--- src/rtl/audio_dac_serializer.sv ---
// Left-justified mono audio DAC serializer: derives bclk/lrclk from clk, shifts
// one FIFO word per frame out MSB first on both channels, mutes on underrun.
module audio_dac_serializer #(
   parameter int DATA_WIDTH = 16,
   parameter int BCLK_HALF  = 16
) (
   input  logic                  clk,
   input  logic                  reset_n,
   input  logic                  en,
   input  logic                  fifo_empty,
   output logic                  fifo_rd_en,
   input  logic [DATA_WIDTH-1:0] fifo_rd_data,
   output logic                  bclk,
   output logic                  lrclk,
   output logic                  dacdat,
   output logic                  underrun,
   output logic [7:0]            underrun_count
);

   localparam int DIV_W = $clog2(BCLK_HALF);
   localparam int CNT_W = $clog2(2 * DATA_WIDTH);
   localparam logic [DIV_W-1:0] DIV_LAST  = DIV_W'(BCLK_HALF - 1);
   localparam logic [CNT_W-1:0] CNT_LAST  = CNT_W'(2 * DATA_WIDTH - 1);
   localparam logic [CNT_W-1:0] CNT_RIGHT = CNT_W'(DATA_WIDTH);

   typedef enum logic [1:0] {
      IDLE,
      FETCH,
      CAPTURE
   } state_t;

   state_t                state;
   state_t                state_next;
   logic [DIV_W-1:0]      div;
   logic [CNT_W-1:0]      bit_cnt;
   logic [CNT_W-1:0]      bit_cnt_next;
   logic                  fe;
   logic [DATA_WIDTH-1:0] shreg;
   logic [DATA_WIDTH-1:0] sample_buf;
   logic                  buf_clear;
   logic                  buf_load;

   assign fe           = (div == DIV_LAST) && bclk;
   assign bit_cnt_next = (bit_cnt == CNT_LAST) ? '0 : bit_cnt + CNT_W'(1);
   assign dacdat       = shreg[DATA_WIDTH-1];

   always_ff @(posedge clk) begin
      if (!reset_n) begin
         div  <= '0;
         bclk <= 1'b0;
      end else if (div == DIV_LAST) begin
         div  <= '0;
         bclk <= ~bclk;
      end else begin
         div <= div + DIV_W'(1);
      end
   end

   // Slot starts (left and right) reload the same word, so mono plays on both channels.
   always_ff @(posedge clk) begin
      if (!reset_n) begin
         bit_cnt <= '0;
         lrclk   <= 1'b1;
         shreg   <= '0;
      end else if (fe) begin
         bit_cnt <= bit_cnt_next;
         lrclk   <= (bit_cnt_next < CNT_RIGHT);
         if ((bit_cnt_next == '0) || (bit_cnt_next == CNT_RIGHT)) begin
            shreg <= sample_buf;
         end else begin
            shreg <= shreg << 1;
         end
      end
   end

   // Fetch starts in the last bit slot; two clk cycles always fit before the next fe.
   always_comb begin
      state_next = state;
      fifo_rd_en = 1'b0;
      underrun   = 1'b0;
      buf_clear  = 1'b0;
      buf_load   = 1'b0;
      case (state)
         IDLE: begin
            if (fe && (bit_cnt_next == CNT_LAST)) begin
               state_next = FETCH;
            end
         end
         FETCH: begin
            state_next = IDLE;
            if (en && !fifo_empty) begin
               fifo_rd_en = 1'b1;
               state_next = CAPTURE;
            end else begin
               buf_clear = 1'b1;
               underrun  = en;
            end
         end
         CAPTURE: begin
            buf_load   = 1'b1;
            state_next = IDLE;
         end
         default: state_next = IDLE;
      endcase
   end

   always_ff @(posedge clk) begin
      if (!reset_n) begin
         state          <= IDLE;
         sample_buf     <= '0;
         underrun_count <= '0;
      end else begin
         state <= state_next;
         if (buf_load) begin
            sample_buf <= fifo_rd_data;
         end else if (buf_clear) begin
            sample_buf <= '0;
         end
         if (underrun && (underrun_count != 8'hFF)) begin
            underrun_count <= underrun_count + 8'd1;
         end
      end
   end

endmodule

--- config.mk ---
export PLATFORM = asap7
export DESIGN_NAME = audio_dac_serializer
export DESIGN_NICKNAME = d
export VERILOG_FILES = /design/src/rtl/audio_dac_serializer.sv
export SDC_FILE = /design/constraint.sdc
export NUM_CORES = 1
export LEC_CHECK = 0
export BUFFER_PORTS_ARGS = -buffer_cell BUFx2_ASAP7_75t_R
export CAP_MARGIN = 15
export CORE_MARGIN = 1.2
export CORE_UTILIZATION = 30
export CORNER = TC
export DETAILED_ROUTE_END_ITERATION = 7
export GPL_ROUTABILITY_DRIVEN = 0
export GPL_TIMING_DRIVEN = 0
export PLACE_DENSITY = 0.48
export SETUP_SLACK_MARGIN = 30.0
export SYNTH_ARGS = -nofsm -noshare
export SYNTH_HDL_FRONTEND = slang
export SYNTH_SLANG_ARGS = --single-unit
--- constraint.sdc ---
# times in ps, capacitances in fF
create_clock -name clk -period 730 [get_ports clk]
set_clock_uncertainty 10 [all_clocks]
set_input_delay 109.5 -clock clk [delete_from_list [all_inputs] [get_ports clk]]
set_output_delay 109.5 -clock clk [all_outputs]
set_load 3 [all_outputs]
### Word-level counts from Yosys, hierarchy flattened

Index checks and enable logic that the tools add are counted.
Widths: inputs -> output; s select.

| word-level totals | value |
|---|---|
| output and inout port bits | 13 |
| flip-flop bits (word level) | 53 |
| word-level logic and storage cells | 46 |

| cells by class | value |
|---|---|
| add/sub/neg operators | 3 |
| equal/unequal tests | 8 |
| order comparisons | 1 |
| bitwise logic cells | 2 |
| reductions and logical operators | 10 |
| muxes and demuxes | 14 |

Operator list:

| kind | number |
|---|---|
| $mux 16 | 3 |
| $eq 5x5->1 const B | 3 |
| $add 8x1->8 const B | 1 |
| $ne 8x8->1 const B | 1 |
| $mux 1 | 7 |
| $add 5x1->5 const B | 1 |
| $logic_not 5->1 | 1 |
| $lt 5x5->1 const B | 1 |
| $mux 5 | 1 |
| $add 4x1->4 const B | 1 |
| $eq 4x4->1 const B | 1 |
| $logic_and 1x1->1 | 4 |
| $mux 2 | 2 |
| $pmux 2 s2 | 1 |
| $eq 2x1->1 const B | 1 |
| $eq 2x2->1 const B | 1 |
| $logic_not 2->1 | 1 |
| $ne 2x2->1 const B | 1 |
| $not 1->1 | 2 |
| $reduce_bool 2->1 | 1 |
| $reduce_or 2->1 | 1 |
| $logic_not 1->1 | 1 |
| $logic_or 1x1->1 | 1 |

### Longest topological paths before layout

| depth | value |
|---|---|
| depth in word-level cells | 6 |
| depth in mapped cells | 6 |

### Worst setup path before layout

No wires, ideal clock.

| path | value |
|---|---|
| path type | input-to-output |
| from | input port en |
| to | output port underrun |
| buffers on the path | 1 |
| slack | 413.2 ps |
| required time | 610.5 ps |
| arrival | 197.3 ps |
| stages on the path | 4 |
| path through | NAND2x1 > OR3x1 > BUFx3 > INVx1 |

| on the way | value |
|---|---|
| word-level cells in the longest chain between the ends | 3 |

Ends and longest elaborated chain:

| item | line | source |
|---|---|---|
| start: declaration | 9 | `input logic en,` |
| $logic_and 1x1->1 | 91 | `if (en && !fifo_empty) begin` |
| $mux 1 * | 91 |  |
| $mux 1 * | 83 | `case (state)` |
| end: declaration | 16 | `output logic underrun,` |

Mark *: on every way between the ends. The rest lies on a longest branch, timed or not.

### Worst setup path after layout

| path | value |
|---|---|
| from | register state[1] |
| to | output port underrun |

| on the way | value |
|---|---|
| word-level cells in the longest chain between the ends | 2 |

Ends and longest elaborated chain:

| item | line | source |
|---|---|---|
| start: declaration | 32 | `state_t state;` |
| start signal: assignment | 113 | `state <= state_next;` |
| $eq 2x1->1 | 83 |  |
| $mux 1 | 83 |  |

No other way between the ends.

==> summary.md <==
| Metric | Value |
|---|---|
| Via count | 2,370 |
| Max Clock Freq | 2680 MHz |
| Worst Path Buf+Inv | 4 |
| Hold Path Class | reg -> reg |
| Fin crit period | 373 ps |
| Mean Syn Cell Area | 0.125 sq um |
| Core area | 114 sq um |
| Total CTS buffers | 5 |
| Die Y | 13.3 microns |
| Share of post-route cells with drive strength above 1 | 0.244 |
| Worst EP required | 611 ps |
| Diode count | 0 |
| Fin nets | about 340 |
| Drt drc | 0 |
| Mapped Area | 35.4 sq um |
| M2 wire length | around 300 microns |
| RSZ-0062 raised after global routing | false |
| Final Instance Area | 40.9 sq um |
| First-pass GRT wire length | 1040 microns |
| Synth Instances | between 200 and 300 |
| Max Buffers Root-to-Sink | 2 |
| Vias in the first global route | 2,331 |
| Final worst slack | 357 ps |
| CP max FO | 7 |
| # H-tree levels | 2 |
| CP peak stage delay | between 60 and 70 ps |
| Grt total ovfl | 0 |
| Area Overhead vs Synth | 15.4% |
| Max Cap Viol | 0 |
| Cell variety after synth | 23 |
| Worst-Skew Late Latency | 61 ps |
| Mapped Nets | 304 |
| GR Util All Layers | 0.0450 |
| Post-place instance area | 40.0 sq um |
| Wirelength per Cell | between 1.5 and 2 microns |
| Switching Share | 0.243 |
| Die Wd | 13.3 microns |
| Pre-antenna DRT Iters | 3 |
| Routed wl M4 | 36 microns |
| Postcts setup bufs | 0 |
| Clock sink count | 53 |
| Seq/Total Area, Yosys | 0.437 |
| Psw | roughly 34 uW |
| IO Port Bufs | 32 |
| Worst ir drop on vdd | 1.12 mV |
| Hold buffers post-CTS | 0 |
| Fillers | between 600 and 700 |
| DRT iter0 DRCs | 45 |
| Endpoint class of the critical path | primary output |
| Clock-pin slew on the worst setup and hold paths | around 31 ps |
| Comb power frac | 0.039 |
| Root buf cell | BUFx4 |
| Worst-path cell with the longest stage delay | DFFHQNx1 |
| Largest net degree at the start of global routing | 18 |
| Sequential share of power | 0.620 |
| Status | finished, final reports clean |
| Crit start category | flip-flop |
| Final Hold Slack | about 55 ps |
| Post-Place Setup Slack | approximately 370 ps |
| Cell-internal power | roughly 110 uW |
| Post-CTS Resized | 0 |
| Worst-margin pin slew | 63.7 ps |
| CP Data Arrival Time | 253 ps |
| Fin crit share | 0.511 |
| Pwr per Cell Area | 3400 mW/mm^2 |
| IO Pins | 33 |
| Final-report max-slew violation count | 0 |
| Detailed Place HPWL | 464 microns |
| Max-slew headroom | 0.801 |
| Initial cell density of the core | 0.311 |
| Drt total wl | 631 microns |
| Setup TNS | 0 ps |
| Vias per cell | 5.90 |
| Ys async rst share | 0 |
| Pleak | approximately 0.038 uW |
| Fin. Hold Viols | 0 |
| CTS tree | done |
| Top FF cell, synth | DFFHQNx1 |
| Kind of critical path | reg -> out |
| FF+latch count, synth | 53 |
| Most used cell, CP | INVx1 |
| CP top delay family | buffers and inverters |
| Post-route ant nets | 0 |
| Critical path, cell by cell | INVx1 > OR3x1 > BUFx3 > INVx1 > BUFx2 |
| Final setup viols | 0 |
| Routed wl M3 | 269 microns |
| Yosys warnings | 1 |
| Die Area | 176 sq um |
| Clock power frac | 0.341 |
| Rows | 39 |
## power by group through the flow
stage | clock network (uW) | registers (uW) | logic [uW]
5_1_grt | 51.1 | 86.2 | 5.72
3_5_place_dp | 0 | 90.1 | 5.47
6_report | 47.4 | 86.2 | 5.40
2_1_floorplan | 0 | 90.0 | 2.79
4_1_cts | 48.6 | 86.2 | 5.48
3_3_place_gp | 0 | 90.1 | 5.43
## synthesized netlist by cell type, types with 2 or more instances
library cell,count,area (sq um)
BUFx2,12,0.875
AND2x2,5,0.437
OR3x1,24,2.10
BUFx3,6,0.525
XOR2x2,2,0.321
NAND2x1,25,2.19
OR4x1,3,0.306
NOR2x1,17,1.49
DFFHQNx1,53,15.5
AND3x1,24,2.10
INVx1,35,1.53
AO21x1,32,2.80
OAI21x1,7,0.816
OR5x1,5,0.583
OA211x2,6,0.700
OR2x2,4,0.350
AOI21x1,18,2.10
## flip-flops by register name, indices dropped and copies added, names as in the netlist
signal	count
sample_buf	16
lrclk	1
state	2
div	4
shreg	16
bit_cnt	5
underrun_count	8
bclk	1
## through the flow
stage           util  total power, uW  instances
2_1_floorplan      -             92.8        284
3_3_place_gp   0.352             95.5        394
3_5_place_dp   0.352             95.6        394
4_1_cts        0.359              140        402
5_1_grt        0.359              143        402
6_report       0.359              139        402
## final timing paths
kind | startpoint | to | slack, ps | depth (start not counted)
setup / recovery | state[1]$_SDFFE_PN0P_ | underrun | 357 | 5
hold / removal | sample_buf[0]$_SDFFE_PN0P_ | shreg[0]$_SDFFE_PN0P_ | 55 | 2
setup reg to reg | div[1]$_SDFF_PP0_ | shreg[14]$_SDFFE_PN0P_ | 465 | 5
hold reg to reg | sample_buf[0]$_SDFFE_PN0P_ | shreg[0]$_SDFFE_PN0P_ | 55 | 2
## layout make-up
type,instances,area (sq um),area share
inverters,35,1.53,0.0375
repair buffers,32,2.33,0.0571
clock buffers,6,0.627,0.0153
well taps,78,2.27,0.0557
flip-flops and latches,53,15.5,0.378
clock inverters,2,0.219,0.00535
multi-input cells,178,17.0,0.416
plain buffers,18,1.40,0.0343
## placed cells by master, fill, tap and decap left out
cell and count:
OA21x2 1, OR2x2 4, BUFx2 44, OAI21x1 7, INVx6 1, AND2x2 5
INVx5 1, INVx1 35, BUFx4f 1, AOI21x1 18, OR3x1 24, NOR2x2 1
XNOR2x2 1, NAND2x1 25, AO21x1 32, OR4x1 3, BUFx3 6, XOR2x2 2
AND3x1 24, DFFHQNx1 53, AND4x1 1, BUFx4 5, NOR2x1 17, OR5x1 5
OA211x2 6, AND5x1 1, AND3x2 1
## worst reg2reg max path, stage delays in order, from the launching register on
cell	delay [ps]
DFFHQNx1	69
OR5x1	52
BUFx3	29
NOR2x1	34
BUFx3	37
AO21x1	22
## layer usage
| layer | share of wire | GRT usage |
|---|---|---|
| M7 | 0 | 0 |
| M6 | 0 | 0 |
| M5 | 0.044 | 0.0195 |
| M4 | 0.057 | 0.0158 |
| M3 | 0.43 | 0.0796 |
| M2 | 0.47 | 0.107 |
## cell families after synthesis
group           synth area share
simple gates               0.283
compound gates             0.184
flops                      0.437
buf+inv                   0.0828
xor+xnor                  0.0136
No activity file was read; power rests on OpenSTA's default activity.
